--- config.mk ---
export PLATFORM = ihp-sg13g2
export DESIGN_NAME = pwm_scheduler
export DESIGN_NICKNAME = d
export VERILOG_FILES = /design/src/rtl/pwm_scheduler.sv
export SDC_FILE = /design/constraint.sdc
export NUM_CORES = 1
export LEC_CHECK = 0
export BUFFER_PORTS_ARGS = -buffer_cell sg13g2_buf_2
export CAP_MARGIN = 40
export CORE_ASPECT_RATIO = 1.1
export CORE_MARGIN = 30
export CORE_UTILIZATION = 40
export CTS_BUF_LIST = sg13g2_buf_16
export DETAILED_ROUTE_END_ITERATION = 7
export GPL_ROUTABILITY_DRIVEN = 0
export GPL_TIMING_DRIVEN = 0
export PLACE_DENSITY = 0.67
export SETUP_SLACK_MARGIN = 0.1
export SYNTH_ARGS = -nofsm -noshare
export SYNTH_HDL_FRONTEND = slang
export SYNTH_SLANG_ARGS = --single-unit
--- constraint.sdc ---
create_clock -name clk -period 2.05 [get_ports clk]
set_input_delay 0.3075 -clock clk [delete_from_list [all_inputs] [get_ports clk]]
set_output_delay 0.3075 -clock clk [all_outputs]
set_load 0.02 [all_outputs]
--- src/rtl/pwm_scheduler.sv ---
// pwm_scheduler: 16-output PWM driver with double-buffered config committed only at period boundaries.
module pwm_scheduler #(
  parameter int PRESCALE = 3000
) (
  input  logic        clk,
  input  logic        rst,
  input  logic [7:0]  cfg_out_lo,
  input  logic [7:0]  cfg_out_hi,
  input  logic [7:0]  cfg_pwm_lo,
  input  logic [7:0]  cfg_pwm_hi,
  input  logic [7:0]  cfg_duty,
  input  logic        cfg_update,
  output logic [15:0] out,
  output logic        period_start,
  output logic        pending
);
  localparam int PW = PRESCALE > 1 ? $clog2(PRESCALE) : 1;
  typedef enum logic [1:0] {IDLE, RUN, PEND} state_t;
  state_t state, state_d;
  logic [PW-1:0] pre_cnt;
  logic [7:0] duty_cnt, duty;
  logic [15:0] en_out, en_pwm;
  logic tick, boundary, commit, hi;
  assign tick = pre_cnt == PW'(PRESCALE - 1);
  assign boundary = tick && duty_cnt == 8'hFF;
  assign hi = duty == 8'hFF || duty_cnt < duty;
  always_comb begin
    state_d = state;
    commit = 1'b0;
    case (state)
      IDLE: begin
        commit = cfg_update;
        state_d = cfg_update ? RUN : IDLE;
      end
      RUN: begin
        commit = cfg_update && boundary;
        state_d = cfg_update && !boundary ? PEND : RUN;
      end
      PEND: begin
        commit = boundary;
        state_d = boundary ? RUN : PEND;
      end
      default: state_d = IDLE;
    endcase
  end
  // period_start and out both derive from the counter state of the previous cycle, so they line up
  always_ff @(posedge clk or posedge rst) begin
    if (rst) begin
      state <= IDLE;
      pending <= 1'b0;
      en_out <= '0;
      en_pwm <= '0;
      duty <= '0;
      pre_cnt <= '0;
      duty_cnt <= '0;
      period_start <= 1'b0;
      out <= '0;
    end else begin
      state <= state_d;
      pending <= state_d == PEND;
      if (commit) begin
        en_out <= {cfg_out_hi, cfg_out_lo};
        en_pwm <= {cfg_pwm_hi, cfg_pwm_lo};
        duty <= cfg_duty;
      end
      pre_cnt <= state == IDLE || tick ? '0 : pre_cnt + PW'(1);
      duty_cnt <= state == IDLE ? 8'd0 : duty_cnt + 8'(tick);
      period_start <= state != IDLE && pre_cnt == '0 && duty_cnt == 8'd0;
      out <= en_out & (~en_pwm | {16{hi}});
    end
  end
endmodule

==> flow_summary.json, run 1 <==
{
  "synth_cells": 313,
  "netlist-cell-type-count": 30,
  "r2r_slack_ps": 310,
  "cellLeakagePower_uw": 0.5568,
  "rsz0062_at_grt": "no",
  "nWellTaps": 0,
  "cp_data_required_time_ps": 2140,
  "synth_top_area_share_pct": 59.60,
  "drv_fanout": 1,
  "antenna_found_initial": 0,
  "cts_root_buf": "buf_16",
  "slowest_stage": "nor3_2",
  "synth_nets": 356,
  "grt_max_degree": 17,
  "tightest_slew_ps": 356.3,
  "crit_path_end_kind": "flip-flop",
  "ant_nets": 0,
  "fin_nets": 460,
  "start_kind": "flip-flop",
  "yosysWarnings": 1,
  "vias_per_cell": 6.159,
  "cts_inserted_buffers": 17,
  "finish.utilization_pct": 49.97,
  "cts_hold_buf": 0,
  "hold_viol": 0,
  "fin_crit_sh_pct": 84.87,
  "ys_ff_latch": 79,
  "r2r_cells": 8,
  "die_h_microns": 193.6,
  "drt_iter0_markers": 109,
  "post_cts_resized": 0,
  "fmax_mhz": 574.8,
  "drive_above_1_share_pct": 22.84,
  "cp_slowest_stage_delay_ps": 270,
  "synth_area_leaders": "dfrbpq_1 60%, mux2_1 8.7%, xor2_1 3.4%",
  "grt-ovfl-total": 0,
  "initial_core_util_pct": 40.58,
  "fin_skew_ps": 5.507,
  "cts_setup_buffers": 0,
  "num_vias": 2562,
  "hold_depth": 2,
  "min_period_ps": 1740,
  "dieArea_sq_um": 35140,
  "grt_pass1_vias": 2785,
  "synth_seq_area_share_pct": 59.60,
  "grt_pass1_wl_mm": 19.40,
  "r2r-start": "pre_cnt[0]",
  "synth_comb_area_leader": "simple AND/OR/NAND/NOR gates",
  "htreeDepth": 4,
  "finish.instance_area_sq_um": 7996,
  "path_cells": "nand3_1 > nor3_2 > nand2_2 > o21ai_1 > buf_4 > buf_8 > buf_1 > mux2_2",
  "stdcell_count": 416,
  "firstDrtPassIters": 4,
  "relSlewSlack_pct": 85.79,
  "setup_viol": 0,
  "cts_buffer_depth": 2,
  "yosys.area_share.simple_pct": 15.54,
  "placed_area_sq_um": 7220,
  "die_x_microns": 181.5,
  "max_cap_violations": 0,
  "hold_class": "reg -> reg",
  "fin_tns_setup_ps": 0,
  "drc_errors": 0,
  "status": "finished, violations left",
  "drv_slew": 0,
  "drt_wl_total_mm": 12.60,
  "powerDensity_nw_per_um2": 749.9,
  "portBuffers": 60,
  "cts.reportedPaths.clkPinSlew_ps": 20,
  "crit_fanout": 8,
  "ir_worst_vdd_v": 0.01170,
  "synth_compound_area_share_pct": 5.951,
  "std_cell_rows": 35,
  "synth_xor_area_share_pct": 4.247,
  "synth_mux_area_share_pct": 11.43,
  "clock-sinks": 79,
  "place_inst": 398,
  "worst_hold_slack_ps": 272.8,
  "insertion_delay_ps": 210,
  "core-area_sq_um": 16000,
  "diodes": 0,
  "synth.avg_cell_area_sq_um": 20.75,
  "min_from": "en_out[15]",
  "num_io_pins": 61,
  "cts_tree": "built",
  "min_to": "out[15]",
  "critPathKind": "reg -> reg",
  "track_usage_pct": 4.966,
  "dpl.hpwl_mm": 9.753,
  "violations": "max-fanout violations",
  "synth_top_area_cell": "dfrbpq_1",
  "drt-wirelength-per-cell_microns": 30.28,
  "cp.arrival_ps": 1830,
  "syn_area_sq_um": 6494,
  "fill_cells": 892,
  "rr_endpoint": "en_out[2]",
  "syn_to_final_growth_pct": 23.13
}
## how the worst max path moves through the flow
stage               slack (ps)        from        end  cells after the start
floorplan                  160         rst    duty[0]                      1
finish                     310  pre_cnt[0]  en_out[2]                      8
detailed placement         300  pre_cnt[0]  en_out[0]                      8
global placement          -400         rst  en_out[0]                      2
CTS                        290  pre_cnt[0]  en_out[0]                      8
global route               130  pre_cnt[0]  en_out[0]                      8
## report_power, final
group,total [uW],internal [uW],switching [uW]
registers,3140,2920,225
logic,1170,619,551
clock network,1690,1200,490
total,6000,4730,1270
## cell type report
cell class              count  area, sq um  area share (%)
plain buffers              13        166.9           2.088
clock buffers              17        771.1           9.644
clock inverters             1        5.443         0.06807
inverters                   8        43.55          0.5446
multi-input cells         213         2413           30.18
flip-flops and latches     79         3870           48.40
repair buffers             85        725.8           9.076
## layout by cell type (no fill, tap or decap), types with 2 or more instances in the layout
master    synthesis  final
a21oi_1          17     17
a221oi_1          2      2
and2_1           19     19
and4_1            3      3
buf_1             8     33
buf_16            0     17
buf_2             0     60
buf_8             4      4
dfrbpq_1         79     79
inv_1             8      9
mux2_1           31     31
mux2_2            9      9
nand2_1          28     28
nand2b_1          9      9
nand3_1           7      7
nand4_1           8      8
nor2_1           22     22
nor2b_1           2      2
nor3_1            3      3
nor4_1            5      5
o21ai_1          21     21
xnor2_1           4      4
xor2_1           15     15
## stage by stage
stage / power (uW) / setup WS [ps]
5_1_grt: 6245 / 133.3
3_5_place_dp: 4347 / 304.3
4_1_cts: 6047 / 285.7
2_1_floorplan: 3926 / 163.4
3_3_place_gp: 4289 / -404.6
6_report: 5996 / 310.1
## state kept, by name, summed over array words and instances (netlist names)
signal and count:
period_start 1, pre_cnt 12, duty_cnt 8, out 16
en_pwm 16, state 1, pending 1, duty 8
en_out 16
## worst max-delay path: cells and delay by family, from the launching register on
family / cells / cell delay (ps)
flip-flops: 1 / 230
multiplexers: 1 / 240
buffers and inverters: 3 / 470
AO/OA/AOI/OAI: 1 / 110
AND/OR/NAND/NOR: 3 / 570
## cell families (layout without fill, tap and decap cells)
| kind of cell | Yosys count | after routing |
|---|---|---|
| AOI/OAI and AO/OA | 41 | 41 |
| buffers and inverters | 21 | 124 |
| and+or+nand+nor | 113 | 113 |
| DFF | 79 | 79 |
| xor gates and xnor gates | 19 | 19 |
| muxes | 40 | 40 |
## synth_stat cells
| master | n |
|---|---|
| and2_1 | 19 |
| nand2_2 | 1 |
| nor4_1 | 5 |
| nor3_2 | 1 |
| nor3_1 | 3 |
| nand3_1 | 7 |
| a221oi_1 | 2 |
| nand4_1 | 8 |
| a21oi_1 | 17 |
| nand2_1 | 28 |
| nand3b_1 | 1 |
| dfrbpq_1 | 79 |
| nor2b_1 | 2 |
| a21o_1 | 1 |
| nand2b_1 | 9 |
| xor2_1 | 15 |
| buf_4 | 1 |
| buf_8 | 4 |
| or3_1 | 1 |
| nor2_2 | 1 |
| mux2_2 | 9 |
| o21ai_1 | 21 |
| nor2_1 | 22 |
| and4_1 | 3 |
| buf_1 | 8 |
| xnor2_1 | 4 |
| inv_1 | 8 |
| and3_1 | 1 |
| mux2_1 | 31 |
| nor4_2 | 1 |
## routing by layer
layer | vias up | routed length (microns) | share of wire, % | global-route usage, %
Metal1 | 1356 | - | - | -
Metal3 | 33 | 5376 | 43 | 7.484
Metal5 | - | 0 | 0 | 0
Metal4 | 0 | 144 | 1.1 | 0
Metal2 | 1173 | 7077 | 56 | 13.08
Note: power is estimated with default switching activity, not from simulation.
==> run 2, diff against run 1 <==
- clock period: 2.05 -> 1.8 ns (I/O delays scaled with it)
==> flow_summary.json, run 2 (same netlist as run 1, synthesis figures left out) <==
{
  "status": "finished, violations left",
  "fin_crit_sh_pct": 87.34,
  "die_x_microns": 181.5,
  "violations": "max-fanout violations",
  "dr_wl_metal4_microns": 169,
  "setup_viol": 0,
  "crit_fanout": 8,
  "p_switching_uw": 1449,
  "drc_errors": 0,
  "combPwrFrac_pct": 19.6,
  "nWellTaps": 0,
  "cts_inserted_buffers": 17,
  "firstDrtPassIters": 4,
  "clock-sinks": 79,
  "place_ws_ps": 39.45,
  "vias_per_cell": 6.165,
  "diodes": 0,
  "ant_nets": 0,
  "worst_hold_slack_ps": 246.4,
  "r2r_cells": 8,
  "num_io_pins": 61,
  "fmax_mhz": 636.1,
  "final_cell_mix": "79 x dfrbpq_1, 65 x buf_2, 31 x mux2_1, 29 x buf_1, 28 x nand2_1",
  "initial_core_util_pct": 40.58,
  "start_kind": "flip-flop",
  "track_usage_pct": 4.941,
  "syn_to_final_growth_pct": 23.41,
  "drv_slew": 0,
  "grt_pass1_wl_mm": 19.19,
  "final_common_cell": "dfrbpq_1",
  "cp.arrival_ps": 1650,
  "fill_cells": 866,
  "p_clk_share_pct": 28.0,
  "powerDensity_nw_per_um2": 853.6,
  "drive_above_1_share_pct": 24.22,
  "fin_nets": 461,
  "cp_data_required_time_ps": 1880,
  "drt-wirelength-per-cell_microns": 30.18,
  "dieArea_sq_um": 35140,
  "cts.reportedPaths.clkPinSlew_ps": 20,
  "antenna_found_initial": 0,
  "cts_hold_buf": 0,
  "hold_class": "in -> reg",
  "ir_worst_vdd_v": 0.009909,
  "routed.top_layer": "Metal4",
  "swShare_pct": 21.18,
  "hold_depth": 2,
  "p_int_uw": 5391,
  "fin_tns_setup_ps": 0,
  "cts_tree": "built",
  "cts_root_buf": "buf_16",
  "grt_pass1_vias": 2738,
  "rsz0062_at_grt": "no",
  "die_h_microns": 193.6,
  "reg_top3": "en_out: 16 flops, en_pwm: 16 flops, out: 16 flops",
  "drt_iter0_markers": 89,
  "metal2_length_mm": 7.365,
  "htreeDepth": 4,
  "wl_metal3_mm": 5.052,
  "max_cap_violations": 0,
  "drv_fanout": 1,
  "hold_viol": 0,
  "grt_max_degree": 17,
  "drt_wl_total_mm": 12.59,
  "std_cell_rows": 35,
  "placed_area_sq_um": 7221,
  "grt-ovfl-total": 0,
  "min_period_ps": 1572,
  "p_seq_share_pct": 52.4,
  "core-area_sq_um": 16000,
  "fin_skew_ps": 4.222,
  "cts_buffer_depth": 2,
  "tightest_slew_ps": 313.0,
  "fin_ws_ps": 227.8,
  "critPathKind": "reg -> reg",
  "relSlewSlack_pct": 87.52,
  "dpl.hpwl_mm": 9.609,
  "finish.instance_area_sq_um": 8014,
  "num_vias": 2571,
  "cellLeakagePower_uw": 0.5626,
  "insertion_delay_ps": 210,
  "crit_path_end_kind": "flip-flop",
  "portBuffers": 60
}
-- run 2: path summary, 6_finish.rpt --
| check | from | endpoint | slack (ps) |
|---|---|---|---|
| max | duty_cnt[7] | out[11] | 230 |
| min | cfg_out_hi[1] | en_out[9] | 250 |
| max reg2reg | duty_cnt[7] | out[11] | 230 |
| min reg2reg | en_out[14] | out[14] | 270 |
| max in group asynchronous | rst | duty_cnt[0] | 890 |
| min in group asynchronous | rst | en_pwm[1] | 550 |
-- run 2: power groups by stage --
stage	clock network [uW]	logic (uW)	registers, uW
after floorplan	0	829	3640
after global placement	0	1280	3590
after detailed placement	0	1340	3610
after CTS	1940	1360	3590
after global routing	2000	1470	3640
final	1920	1340	3580
-- run 2: worst max-delay path: stages, from the launching register on --
cell and delay [ps]:
dfrbpq_1 160, buf_1 100, buf_1 210, o21ai_1 120
nor4_2 270, buf_1 180, buf_1 200, and2_1 140
a21oi_1 60
-- run 2: per-stage QoR --
stage                     utilization, %  total power, uW  cells
final                              50.08             6841    417
after global routing               50.08             7112    417
after CTS                          50.03             6886    417
after detailed placement           45.12             4948    398
after global placement             43.99             4870    373
after floorplan                        -             4466    313
-- run 2: area by class of cell --
type	count	area, sq um	area share (%)
clock inverters	1	5.443	0.06792
clock buffers	17	771.1	9.622
repair buffers	86	742.1	9.260
flip-flops and latches	79	3870	48.29
multi-input cells	213	2413	30.11
plain buffers	13	166.9	2.083
inverters	8	45.36	0.5660
-- run 2: timing repair --
action | in CTS | in global routing
setup buffers | 1 | 0
resized for setup | 1 | 4
endpoints found under the setup margin | 25 | 31
pin swaps | 1 | 0
-- run 2: metal layers --
layer / global-route usage [%] / vias to the layer above
Metal3: 7.250 / 22
Metal5: 0 / -
Metal4: 0.1801 / 0
Metal1: - / 1356
Metal2: 13.09 / 1193
==> run 3, diff against run 2 <==
- MAX_ROUTING_LAYER: unset -> Metal4
==> flow_summary.json, run 3 (same netlist as run 1, synthesis figures left out) <==
{
  "status": "finished, violations left",
  "violations": "max-fanout violations",
  "r2r_cells": 8,
  "ant_nets": 0,
  "min_period_ps": 1568,
  "firstDrtPassIters": 4,
  "relSlewSlack_pct": 87.51,
  "register_area_sq_um": 3870,
  "final_cell_mix": "79 x dfrbpq_1, 65 x buf_2, 31 x mux2_1, 29 x buf_1, 28 x nand2_1",
  "drive_above_1_share_pct": 24.22,
  "tightest_slew_ps": 313.1,
  "ir_worst_vdd_v": 0.009913,
  "reg_top3": "en_out: 16 flops, en_pwm: 16 flops, out: 16 flops",
  "vias_per_cell": 6.197,
  "final_common_cell": "dfrbpq_1",
  "core-area_sq_um": 16000,
  "critPathKind": "reg -> reg",
  "num_io_pins": 61,
  "fin_skew_ps": 4.334,
  "portBuffers": 60,
  "hold_depth": 2,
  "cts.reportedPaths.clkPinSlew_ps": 20,
  "grt_pass1_vias": 2745,
  "cts_root_buf": "buf_16",
  "cp.arrival_ps": 1650,
  "finish.utilization_pct": 50.08,
  "cellLeakagePower_uw": 0.5626,
  "num_vias": 2584,
  "dpl.hpwl_mm": 9.609,
  "cts_tree": "built",
  "insertion_delay_ps": 210,
  "cts_inserted_buffers": 17,
  "fin_tns_setup_ps": 0,
  "fill_cells": 866,
  "htreeDepth": 4,
  "crit_fanout": 8,
  "max_cap_violations": 0,
  "drc_errors": 0,
  "antenna_found_initial": 0,
  "powerDensity_nw_per_um2": 853.8,
  "drt_iter0_markers": 102,
  "cts_hold_buf": 0,
  "die_h_microns": 193.6,
  "grt_max_degree": 17,
  "fin_nets": 461,
  "initial_core_util_pct": 40.58,
  "drv_slew": 0,
  "track_usage_pct": 6.877,
  "drt-wirelength-per-cell_microns": 30.13,
  "diodes": 0,
  "rsz0062_at_grt": "no",
  "grt-ovfl-total": 0,
  "clock-sinks": 79,
  "syn_to_final_growth_pct": 23.41,
  "worst_hold_slack_ps": 246.5,
  "drv_fanout": 1,
  "hold_class": "in -> reg",
  "fmax_mhz": 637.9,
  "crit_path_end_kind": "flip-flop",
  "dieArea_sq_um": 35140,
  "start_kind": "flip-flop",
  "cts_buffer_depth": 2,
  "drt_wl_total_mm": 12.56,
  "p_total_uw": 6843,
  "grt_pass1_wl_mm": 19.23,
  "multi_input_area_sq_um": 2413,
  "nWellTaps": 0,
  "die_x_microns": 181.5,
  "hold_viol": 0,
  "fin_crit_sh_pct": 87.09,
  "std_cell_rows": 35,
  "setup_viol": 0,
  "cp_data_required_time_ps": 1880
}
[run 3: cell counts in the layout (fill, tap and decap cells not counted)]
No cell type changed its count.
[run 3: routing by layer]
layer	vias up	track usage [%]	wire (microns)
Metal4	0	0.1801	315
Metal1	1357	-	-
Metal3	39	7.289	5086
Metal2	1188	13.03	7161
Metal5	-	-	0
[run 3: final timing paths]
kind	startpoint	endpoint	slack [ps]
max	duty_cnt[7]	out[7]	230
min	cfg_out_hi[1]	en_out[9]	250
max reg2reg	duty_cnt[7]	out[7]	230
min reg2reg	en_out[14]	out[14]	270
max in group asynchronous	rst	duty_cnt[0]	880
min in group asynchronous	rst	en_pwm[1]	550
[run 3: critical path, cell delays in order, from the launching register on]
cell      delay [ps]
dfrbpq_1         160
buf_1            110
buf_1            210
o21ai_1          120
nor4_2           260
buf_1            180
buf_1            200
and2_1           130
a21oi_1           60
[run 3: per-stage QoR]
| step | instances | area (sq um) | worst slack, ps |
|---|---|---|---|
| detailed placement | 398 | 7221 | 39.45 |
| global placement | 373 | 7040 | 283.4 |
| CTS | 417 | 8007 | 100.6 |
| global route | 417 | 8014 | 100.0 |
| floorplan | 313 | 6496 | 518.8 |
| finish | 417 | 8014 | 232.3 |
[run 3: what timing repair did]
item,CTS,global route
resized for setup,1,4
endpoints found under the setup margin,25,31
setup buffers,1,0
pin swaps,1,0
[run 3: final cells by class]
type	count	area share, %
clock buffers	17	9.622
multi-input cells	213	30.11
inverters	8	0.5660
clock inverters	1	0.06792
repair buffers	86	9.260
plain buffers	13	2.083
flip-flops and latches	79	48.29
[run 3: power breakdown]
part	internal, uW	switching [uW]	total [uW]
clock network	1360	557	1920
logic	709	629	1340
registers	3320	265	3590
total	5390	1450	6840
